$ cat src/rtl/seatbelt_chime_ctrl.sv
// Seatbelt chime controller: synchronises the raw alarm level, qualifies it,
// then plays a fixed beep pattern and holds the warning lamp until the alarm clears.
module seatbelt_chime_ctrl #(
   parameter int QUAL_CYC = 4,
   parameter int ON_CYC   = 3,
   parameter int OFF_CYC  = 2,
   parameter int BEEPS    = 3
) (
   input  logic Clk,
   input  logic nRst,
   input  logic Alarm,
   input  logic Ack,
   output logic Chime,
   output logic Lamp,
   output logic Busy
);

   localparam int MAX_QO  = (QUAL_CYC > ON_CYC) ? QUAL_CYC : ON_CYC;
   localparam int MAX_CYC = (MAX_QO > OFF_CYC) ? MAX_QO : OFF_CYC;
   localparam int CW      = (MAX_CYC > 1) ? $clog2(MAX_CYC) : 1;
   localparam int BW      = $clog2(BEEPS + 1);

   localparam logic [CW-1:0] QUAL_LAST = CW'(QUAL_CYC - 1);
   localparam logic [CW-1:0] ON_LAST   = CW'(ON_CYC - 1);
   localparam logic [CW-1:0] OFF_LAST  = CW'(OFF_CYC - 1);
   localparam logic [BW-1:0] BEEP_LAST = BW'(BEEPS - 1);

   localparam logic [2:0] S_IDLE = 3'd0;
   localparam logic [2:0] S_QUAL = 3'd1;
   localparam logic [2:0] S_ON   = 3'd2;
   localparam logic [2:0] S_OFF  = 3'd3;
   localparam logic [2:0] S_HOLD = 3'd4;

   logic          s1, s2;
   logic          alarm_sync;
   logic [2:0]    state, state_d;
   logic [CW-1:0] cnt, cnt_d;
   logic [BW-1:0] beeps, beeps_d;

   assign alarm_sync = s2;

   // NOTE: sequential state uses non-blocking assignments so every flop samples pre-edge values.
   always_ff @(posedge Clk or negedge nRst) begin
      if (!nRst) begin
         s1 <= 1'b0;
         s2 <= 1'b0;
      end else begin
         s1 <= Alarm;
         s2 <= s1;
      end
   end

   // NOTE: every always_comb output gets a default first so no latch is inferred.
   always_comb begin
      state_d = state;
      cnt_d   = cnt;
      beeps_d = beeps;
      if (state == S_IDLE) begin
         if (alarm_sync) begin
            state_d = S_QUAL;
            cnt_d   = '0;
         end
      end else if (!alarm_sync) begin
         // Alarm clearing beats acknowledge and counting in every active state.
         state_d = S_IDLE;
         cnt_d   = '0;
         beeps_d = '0;
      end else if (Ack && state != S_HOLD) begin
         state_d = S_HOLD;
         cnt_d   = '0;
      end else begin
         case (state)
            S_QUAL: begin
               if (cnt == QUAL_LAST) begin
                  state_d = S_ON;
                  cnt_d   = '0;
                  beeps_d = '0;
               end else begin
                  cnt_d = cnt + 1'b1;
               end
            end
            S_ON: begin
               if (cnt == ON_LAST) begin
                  cnt_d   = '0;
                  beeps_d = beeps + 1'b1;
                  // Last beep goes straight to HOLD with no trailing gap.
                  state_d = (beeps == BEEP_LAST) ? S_HOLD : S_OFF;
               end else begin
                  cnt_d = cnt + 1'b1;
               end
            end
            S_OFF: begin
               if (cnt == OFF_LAST) begin
                  state_d = S_ON;
                  cnt_d   = '0;
               end else begin
                  cnt_d = cnt + 1'b1;
               end
            end
            default: begin
               state_d = state;
            end
         endcase
      end
   end

   // NOTE: async reset clears all state so outputs drop without waiting for a clock.
   always_ff @(posedge Clk or negedge nRst) begin
      if (!nRst) begin
         state <= S_IDLE;
         cnt   <= '0;
         beeps <= '0;
      end else begin
         state <= state_d;
         cnt   <= cnt_d;
         beeps <= beeps_d;
      end
   end

   assign Chime = (state == S_ON);
   assign Lamp  = (state == S_ON) || (state == S_OFF) || (state == S_HOLD);
   assign Busy  = (state != S_IDLE);

endmodule

$ cat config.mk
export PLATFORM = asap7
export DESIGN_NAME = seatbelt_chime_ctrl
export DESIGN_NICKNAME = d
export VERILOG_FILES = /design/src/rtl/seatbelt_chime_ctrl.sv
export SDC_FILE = /design/constraint.sdc
export NUM_CORES = 1
export LEC_CHECK = 0
export ABC_AREA = 1
export BUFFER_PORTS_ARGS = -buffer_cell BUFx4_ASAP7_75t_R
export CAP_MARGIN = 20
export CORE_MARGIN = 1.2
export CORE_UTILIZATION = 25
export CORNER = TC
export CTS_BUF_LIST = BUFx4_ASAP7_75t_R BUFx8_ASAP7_75t_R BUFx16f_ASAP7_75t_R
export DETAILED_ROUTE_END_ITERATION = 7
export PLACE_DENSITY_LB_ADDON = 0.05
export SLEW_MARGIN = 20
export SYNTH_ARGS = -nofsm -noshare
export SYNTH_HDL_FRONTEND = slang
export SYNTH_SLANG_ARGS = --single-unit
$ cat constraint.sdc
# times in ps, capacitances in fF
create_clock -name Clk -period 240 [get_ports Clk]
set_input_delay 48 -clock Clk [delete_from_list [all_inputs] [get_ports Clk]]
set_output_delay 48 -clock Clk [all_outputs]
set_load 2 [all_outputs]
# Word-level counts from Yosys, hierarchy flattened
# Cells that the tools add are included.
dict set report word_totals {
  ff_bits 9
  input_bits 4
  out_inout_bits 3
  elab_cells 56
}
dict set report classes {
  addsub 2
  n_eq_ne 18
  muxes 22
  bitwise 1
  n_reduce_logical 8
}
# operator count
set op_table {}
lappend op_table {{3-bit 2-to-1 mux} 8}
lappend op_table {{2-bit 2-to-1 mux} 11}
lappend op_table {{5-bit inequality test, second input constant} 2}
lappend op_table {{5-bit AND reduction} 2}
lappend op_table {{3-bit one-hot mux with 3 select lines} 1}
lappend op_table {{2-bit == test, second input constant} 3}
lappend op_table {{3-bit by 2-bit == test with 1-bit output, second input constant} 2}
lappend op_table {{3-bit by 2-bit inequality test with 1-bit output, second input constant} 2}
lappend op_table {{3-bit inequality test, second input constant} 2}
lappend op_table {{6-bit by 2-bit inequality test with 1-bit output, second input constant} 1}
lappend op_table {{2-bit one-hot mux with 3 select lines} 1}
lappend op_table {{5-bit by 2-bit inequality test with 1-bit output, second input constant} 1}
lappend op_table {{2-bit by 1-bit adder with 2-bit output, second input constant} 2}
lappend op_table {{2-bit inequality test, second input constant} 2}
lappend op_table {{2-bit one-hot mux with 2 select lines} 1}
lappend op_table {{3-bit by 1-bit == test with 1-bit output, second input constant} 1}
lappend op_table {{3-bit == test, second input constant} 1}
lappend op_table {{3-bit zero test} 1}
lappend op_table {{3-bit nonzero test} 1}
lappend op_table {{2-bit by 1-bit == test with 1-bit output, second input constant} 1}
lappend op_table {{1-bit logical OR} 2}
lappend op_table {{2-bit AND reduction} 1}
lappend op_table {{1-bit logical AND} 1}
lappend op_table {{1-bit inverter} 1}

# Logic depth before layout (Yosys ltp)
# Gate-level depths: netlist (run 1).
dict set report depth {
  ltp_word 7
  depth_mapped 8
}

# Worst setup path before layout (run 1)
# Ideal clock, no wire load.
dict set report synth_timing {
  path_type {register to register}
  start {register state[1]}
  end {register state[0]}
  setup_time_ps 22.1
  arrival_ps 232.0
  setup_slack_ps -14.0
  path_stages_with_launch 8
  synth_period_minus_slack_ps 254.0
  cell_sequence {DFFASRHQNx1 NAND2x2 NOR2x1 OAI21x1 NOR2x2 NOR2x2 NAND3x1 NAND2x2}
}
dict set report synth_between {
  elab_chain_cells 5
  elab_cells_between_ends 16
  classes_between {eq/ne: 9; mux: 4; reduce/logical: 3}
}
# element line
set synth_lines {}
lappend synth_lines {{start: declaration} 36} ;# logic [2:0] state, state_d;
lappend synth_lines {{start signal: assignment} 114} ;# state <= state_d;
lappend synth_lines {{3-bit by 2-bit == test with 1-bit output (tied with other cells)} 72} ;# case (state)
lappend synth_lines {{3-bit one-hot mux with 3 select lines or 1-bit logical AND (tied branches)} {72, 68}}
lappend synth_lines {{3-bit 2-to-1 mux} 68} ;# end else if (Ack && state != S_HOLD) begin
lappend synth_lines {{3-bit 2-to-1 mux} 63} ;# end else if (!alarm_sync) begin
lappend synth_lines {{3-bit 2-to-1 mux} 58} ;# if (state == S_IDLE) begin
# Several ways; a longest one is shown, not always the timed one.
# A chain may end at the register's enable or synchronous reset.

# Worst setup path in the final report (run 1)
dict set report layout_timing {
  start {register state[1]}
  end {output Busy}
}
dict set report layout_between {
  elab_chain_cells 1
}
# element line
set layout_lines {}
lappend layout_lines {{3-bit nonzero test} 122} ;# assign Busy = (state != S_IDLE);
lappend layout_lines {{end: declaration} 15} ;# output logic Busy
# Every way passes these cells.

==> flow_summary.toml, run 1 <==
[worst_setup_path]
cp-startpoint = "state[1]"
crit_path_end_kind = "output pin"
reg2reg_depth = 10
worstSetupPathType = "register to output pin"
r2r-end = "state[0]"
timing.rr.start = "state[1]"
slowest_stage = "DFFASRHQNx1"
r2r_setup_slack_ps = -15
cpMostUsedCell = "BUFx6f"
crit_fanout = 3
critical_path_required_ps = 192
critical_path.cell_chain = "BUFx6f -> NAND2x2 -> NOR2x1 -> BUFx3 -> INVx3 -> BUFx6f"
crit_end = "Busy"
startpoint_type = "register"
cp_slowest_stage_delay_ps = 60
cp.arrival_ps = 208

[clock_network]
cts_tree = "done"
clockBufferDepth = 2
cts_root_buffer = "BUFx4"
path_clk_slew_ps = 15
cts_htree_levels = 1
clock_sinks = 9
numCtsBuffers = 3
clock_latency_ps = 47

[flow_run]
cap_violations = 0

[sta]
slew_violations = 0
worst-slew-pin-transition_ps = 49.92
maxSlewHeadroom_pct = 84.40
hold_viol_final = 0
timing.fmax_ghz = 3.907
period_needed_ps = 255.9
rsz0062_at_grt = "yes"
fin_ws_ps = -15.94
fin_crit_sh_pct = 106.6
fin_skew_ps = 1.924
setup_viol = 9

[synth]
synth_cells = 98
synth_common_cells = "INVx1, NOR2x1, OAI21x1, NAND2x1, DFFASRHQNx1"
netlist.area_leader.share_pct = 28.96
yosysMostFrequentCell = "INVx1"
yosysSeqAreaShare_pct = 28.96
ys_warn_count = 1
synthFlopType = "DFFASRHQNx1"
ys_async_sr_fraction_pct = 100.0
ys_top_cells_by_area = "DFFASRHQNx1, OAI21x1, NOR2x1, AOI21x1, NAND2x1"
netlist_area_sq_um = 11.78
ys_seq_elements = 9
synth.avg_cell_area_sq_um = 0.1202
yosysTopAreaCell = "DFFASRHQNx1"
synth_cell_types = 19

[cells_and_area]
design_area_sq_um = 17.60
seq_area_sq_um = 3.412
drive_above_1_share_pct = 37.76
multiInputGateArea_sq_um = 7.217
diodes = 0
nFillCells = 231
nets = 148
area_growth_pct = 49.38

[global_routing]
grt_pass1_wl_um = 392
grt_pass1_vias = 890
grt.overflow.total = 0
grtUsageTotal_pct = 3.563
grt_max_degree = 10

[placement]
portBuffers = 6
dp_hpwl_um = 193.3
place_area_sq_um = 15.59
routabilityCongestion = 0.5108

[detailed_routing]
routed-via-count = 895
first_iter_violations = 6
postRouteAntennaNets = 0
wl_um = 231
avgViaCountPerCell = 4.686
drc = 0
dr.pass1.iters = 3
drt-wirelength-per-cell_um = 1.209

[die]
rows = 24
die_area_sq_um = 85.82
start_util_pct = 26.72
dieHeight_um = 9.264
core-area_sq_um = 44.09
ios = 7
die_w_um = 9.264

[power_and_ir_drop]
p_leak_uw = 0.01462
vdd_drop_max_uv = 4673
p_total_uw = 454.8
power_density_mw_per_mm2 = 25840

[run_status]
failed_checks = "setup timing"
status = "finished, violations left"

[worst_hold_path]
hold_class = "input pin to register"
## layer usage
| layer | global-route usage, % | routed length, um | vias to the layer above |
|---|---|---|---|
| M2 | 7.545 | 99 | 478 |
| M7 | 0 | 0 | - |
| M3 | 7.540 | 118 | 29 |
| M5 | 1.170 | 3 | 0 |
| M4 | 0.8912 | 10 | 4 |
| M6 | 0 | 0 | 0 |
| M1 | - | - | 384 |
## what timing repair did
action / in CTS / in global routing
hold endpoints to repair: 8 / 0
pin swaps: 11 / 8
hold buffers: 1 / 0
setup buffers: 10 / 3
resized for setup: 13 / 1
setup endpoints to repair: 4 / 10
## power breakdown
part / internal, uW / switching, uW
registers: 53.4 / 10.8
clock network: 23.4 / 16.1
logic: 169 / 182
## worst min path at each step
| stage | depth (start not counted) | endpoint | slack, ps | startpoint |
|---|---|---|---|---|
| 2_1_floorplan | 0 | alarm_sync | 27 | nRst |
| 3_3_place_gp | 1 | alarm_sync | 48 | s1 |
| 3_5_place_dp | 1 | alarm_sync | 48 | s1 |
| 4_1_cts | 1 | s1 | 8 | Alarm |
| 5_1_grt | 1 | s1 | 7 | Alarm |
| 6_report | 1 | s1 | 9 | Alarm |
## area by class of cell
class | count | share of cell area, %
well taps | 48 | 7.954
multi-input cells | 65 | 41.01
flip-flops and latches | 9 | 19.39
repair buffers | 36 | 21.79
inverters | 20 | 5.551
clock buffers | 3 | 1.740
clock inverters | 1 | 0.3314
tie cells | 9 | 2.237
## kinds of logic (layout without fill, tap and decap cells)
family	count (synthesis)	after routing	share of synthesized area [%]
other	1	9	0.3713
and+or+nand+nor	38	38	35.02
buffers and inverters	23	60	10.40
AOI/OAI and AO/OA	27	27	25.25
DFF	9	9	28.96
## registers in the layout (all words and copies together), names as in the netlist
signal / cells
cnt: 2
alarm_sync: 1
s1: 1
beeps: 2
state: 3
## worst max-delay path, delay by kind of cell (launching register included)
family | cells | cell delay [ps]
DFF | 1 | 60
buffers and inverters | 4 | 71
and+or+nand+nor | 2 | 29
## cell usage in the layout, fill, tap and decap left out, types with 7 or more instances in the layout
cell and n:
BUFx3 20, NOR2x1 15, INVx1 14, OAI21x1 13, BUFx6f 11, NAND2x1 9, DFFASRHQNx1 9, TIEHIx1 9
AOI21x1 8, BUFx4 7
## through the flow
| stage | util [%] | hold slack [ps] | TNS, ps | setup WS (ps) | cells |
|---|---|---|---|---|---|
| final | 39.91 | 8.702 | -98.68 | -15.94 | 191 |
| after global placement | 35.35 | 47.57 | -12.21 | -4.733 | 173 |
| after floorplan | - | 26.84 | -38.20 | -13.91 | 106 |
| after global routing | 39.91 | 6.876 | -178.7 | -23.95 | 191 |
| after CTS | 39.29 | 8.045 | -99.44 | -17.29 | 188 |
| after detailed placement | 35.35 | 48.00 | -1.606 | -1.195 | 173 |
Note: power is estimated with default switching activity, not from simulation.
==> run 2, diff against run 1 <==
--- a/config.mk
+++ b/config.mk
@@ -8,8 +8,9 @@
 export ABC_AREA = 1
 export BUFFER_PORTS_ARGS = -buffer_cell BUFx4_ASAP7_75t_R
 export CAP_MARGIN = 20
+export CORE_ASPECT_RATIO = 1.25
 export CORE_MARGIN = 1.2
-export CORE_UTILIZATION = 25
+export CORE_UTILIZATION = 50
 export CORNER = TC
 export CTS_BUF_LIST = BUFx4_ASAP7_75t_R BUFx8_ASAP7_75t_R BUFx16f_ASAP7_75t_R
 export DETAILED_ROUTE_END_ITERATION = 7
==> run 2 against run 1 <==
  * The run still ends with setup timing unresolved
  * Clock skew rose by 0.39 ps
  * Sequential power hardly changed
  * Non-clock buffer count is the same
  * Register-to-register slack better by 4 ps
  * Clock-buffer cell count stayed put
  * Routed wire length down 1.3%
  * Sequential cell count stayed put
  * Final cell count down 5.2%
  * Combinational power is 2% higher
  * Critical path type unchanged
  * Largest cell class unchanged
  * Highest routed layer unchanged
==> flow_summary.toml, run 2 (synthesized netlist as in run 1, its figures left out) <==
[detailed_routing]
drt-wirelength-per-cell_um = 1.260
drc = 0
first_iter_violations = 11
wl_um = 228
dr.pass1.iters = 2
postRouteAntennaNets = 0
routed-via-count = 936
avgViaCountPerCell = 5.171

[die]
dieHeight_um = 7.826
start_util_pct = 53.83
core-area_sq_um = 21.88
die_area_sq_um = 52.76
die_w_um = 6.741
rows = 19
ios = 7

[sta]
hold_viol_final = 0
rsz0062_at_grt = "yes"
fin_skew_ps = 2.318
worst-slew-pin-transition_ps = 52.70
setup_viol = 6
period_needed_ps = 253.8
slew_violations = 0
maxSlewHeadroom_pct = 83.53
timing.fmax_ghz = 3.939
fin_ws_ps = -13.85
finalSetupTns_ps = -58.07
fin_crit_sh_pct = 105.8

[power_and_ir_drop]
p_seq_share_pct = 13.9
clkPwrFrac_pct = 8.5
power_density_mw_per_mm2 = 26480
pwr-share-comb_pct = 77.6
p_leak_uw = 0.01440
p_switching_uw = 216.8
internal_power_uw = 243.8
vdd_drop_max_uv = 11910
switching_share_pct = 47.07

[worst_setup_path]
startpoint_type = "register"
worstSetupPathType = "register to output pin"
cp-startpoint = "state[2]"
cp.arrival_ps = 206
critical_path.cell_chain = "INVx2 -> NOR2x2 -> AO21x1 -> BUFx4f"
timing.rr.start = "state[2]"
crit_fanout = 3
crit_path_end_kind = "output pin"
cp_slowest_stage_delay_ps = 73
slowest_stage = "DFFASRHQNx1"
critical_path_required_ps = 192

[placement]
dpl.cell_count = 159
portBuffers = 6
dp_hpwl_um = 171.9
place_area_sq_um = 14.77
routabilityCongestion = 0.4911

[cells_and_area]
diodes = 0
largest_reg_flops = 3
nets = 148
mostFrequentLayoutCell = "BUFx3"
largestRegisters = "state x3, beeps x2, cnt x2"
largest_register = "state"
layoutNonFillerInstCount = 181
final_cell_mix = "BUFx3, INVx1, OAI21x1, NOR2x1"
drive_above_1_share_pct = 40.56
postLayoutCoreUtil_pct = 79.48
design_area_sq_um = 17.39
area_growth_pct = 47.64

[clock_network]
clock_latency_ps = 47
clock_sinks = 9
cts_tree = "done"
cts_root_buffer = "BUFx4"
clockBufferDepth = 2
path_clk_slew_ps = 15
numCtsBuffers = 3
cts_htree_levels = 1

[flow_run]
cap_violations = 0

[run_status]
failed_checks = "setup timing"
status = "finished, violations left"

[global_routing]
grt_max_degree = 10
grtUsageTotal_pct = 5.656
grt.overflow.total = 0
grt_pass1_wl_um = 373
grt_pass1_vias = 912

[worst_hold_path]
hold_class = "input pin to register"
hp-start = "Alarm"
-- run 2: worst paths after layout --
kind / to / slack, ps / cells after the start
worst max-delay path: Lamp / -14 / 4
worst min-delay path: s1 / 8 / 1
worst max register to register: state[0] / -11 / 9
worst min register to register: alarm_sync / 48 / 1
max in group asynchronous: cnt[1] / 210 / 2
min in group asynchronous: alarm_sync / 14 / 2
-- run 2: final cells by class --
class | count | area [sq um]
multi-input cells | 65 | 7.465
fillers | 114 | 4.491
repair buffers | 36 | 3.674
flip-flops and latches | 9 | 3.412
well taps | 38 | 1.108
inverters | 20 | 0.9769
tie cells | 9 | 0.3937
clock buffers | 3 | 0.3062
clock inverters | 1 | 0.05832
-- run 2: metal layers --
| metal | vias up | part of all wire [%] | routed length [um] | GRT usage (%) |
|---|---|---|---|---|
| M7 | - | 0 | 0 | 0 |
| M2 | 504 | 34 | 78 | 11.23 |
| M6 | 0 | 0 | 0 | 0 |
| M3 | 38 | 54 | 122 | 12.07 |
| M5 | 0 | 4.8 | 11 | 3.000 |
| M1 | 383 | - | - | - |
| M4 | 11 | 6.6 | 15 | 1.159 |
-- run 2: power groups by stage --
stage / logic, uW / registers (uW) / clock network [uW]
final: 357 / 64.0 / 39.3
after global placement: 261 / 67.4 / 0
after CTS: 331 / 64.2 / 40.0
after detailed placement: 262 / 67.8 / 0
after global routing: 373 / 65.0 / 42.0
after floorplan: 197 / 68.0 / 0
-- run 2: timing repair --
item / in CTS / in global routing
pin swaps: 8 / 7
gates resized for setup: 9 / 8
hold buffers: 1 / 0
hold endpoints to repair: 6 / 0
setup endpoints to repair: 4 / 10
setup buffers: 13 / 4
-- run 2: critical path, delay by kind of cell, from the launching register on --
family	cells	cell delay (ps)
flops	1	73
simple gates	1	16
buf+inv	2	44
compound gates	1	25
-- run 2: metrics by stage --
| step | hold WS (ps) | setup slack, ps | power (uW) |
|---|---|---|---|
| after floorplan | 26.84 | -13.91 | 264.9 |
| after global placement | 47.51 | -1.365 | 328.5 |
| after detailed placement | 48.45 | -2.969 | 330.1 |
| after CTS | 8.013 | -13.82 | 434.8 |
| after global routing | 6.444 | -22.07 | 480.2 |
| final | 8.335 | -13.85 | 460.6 |
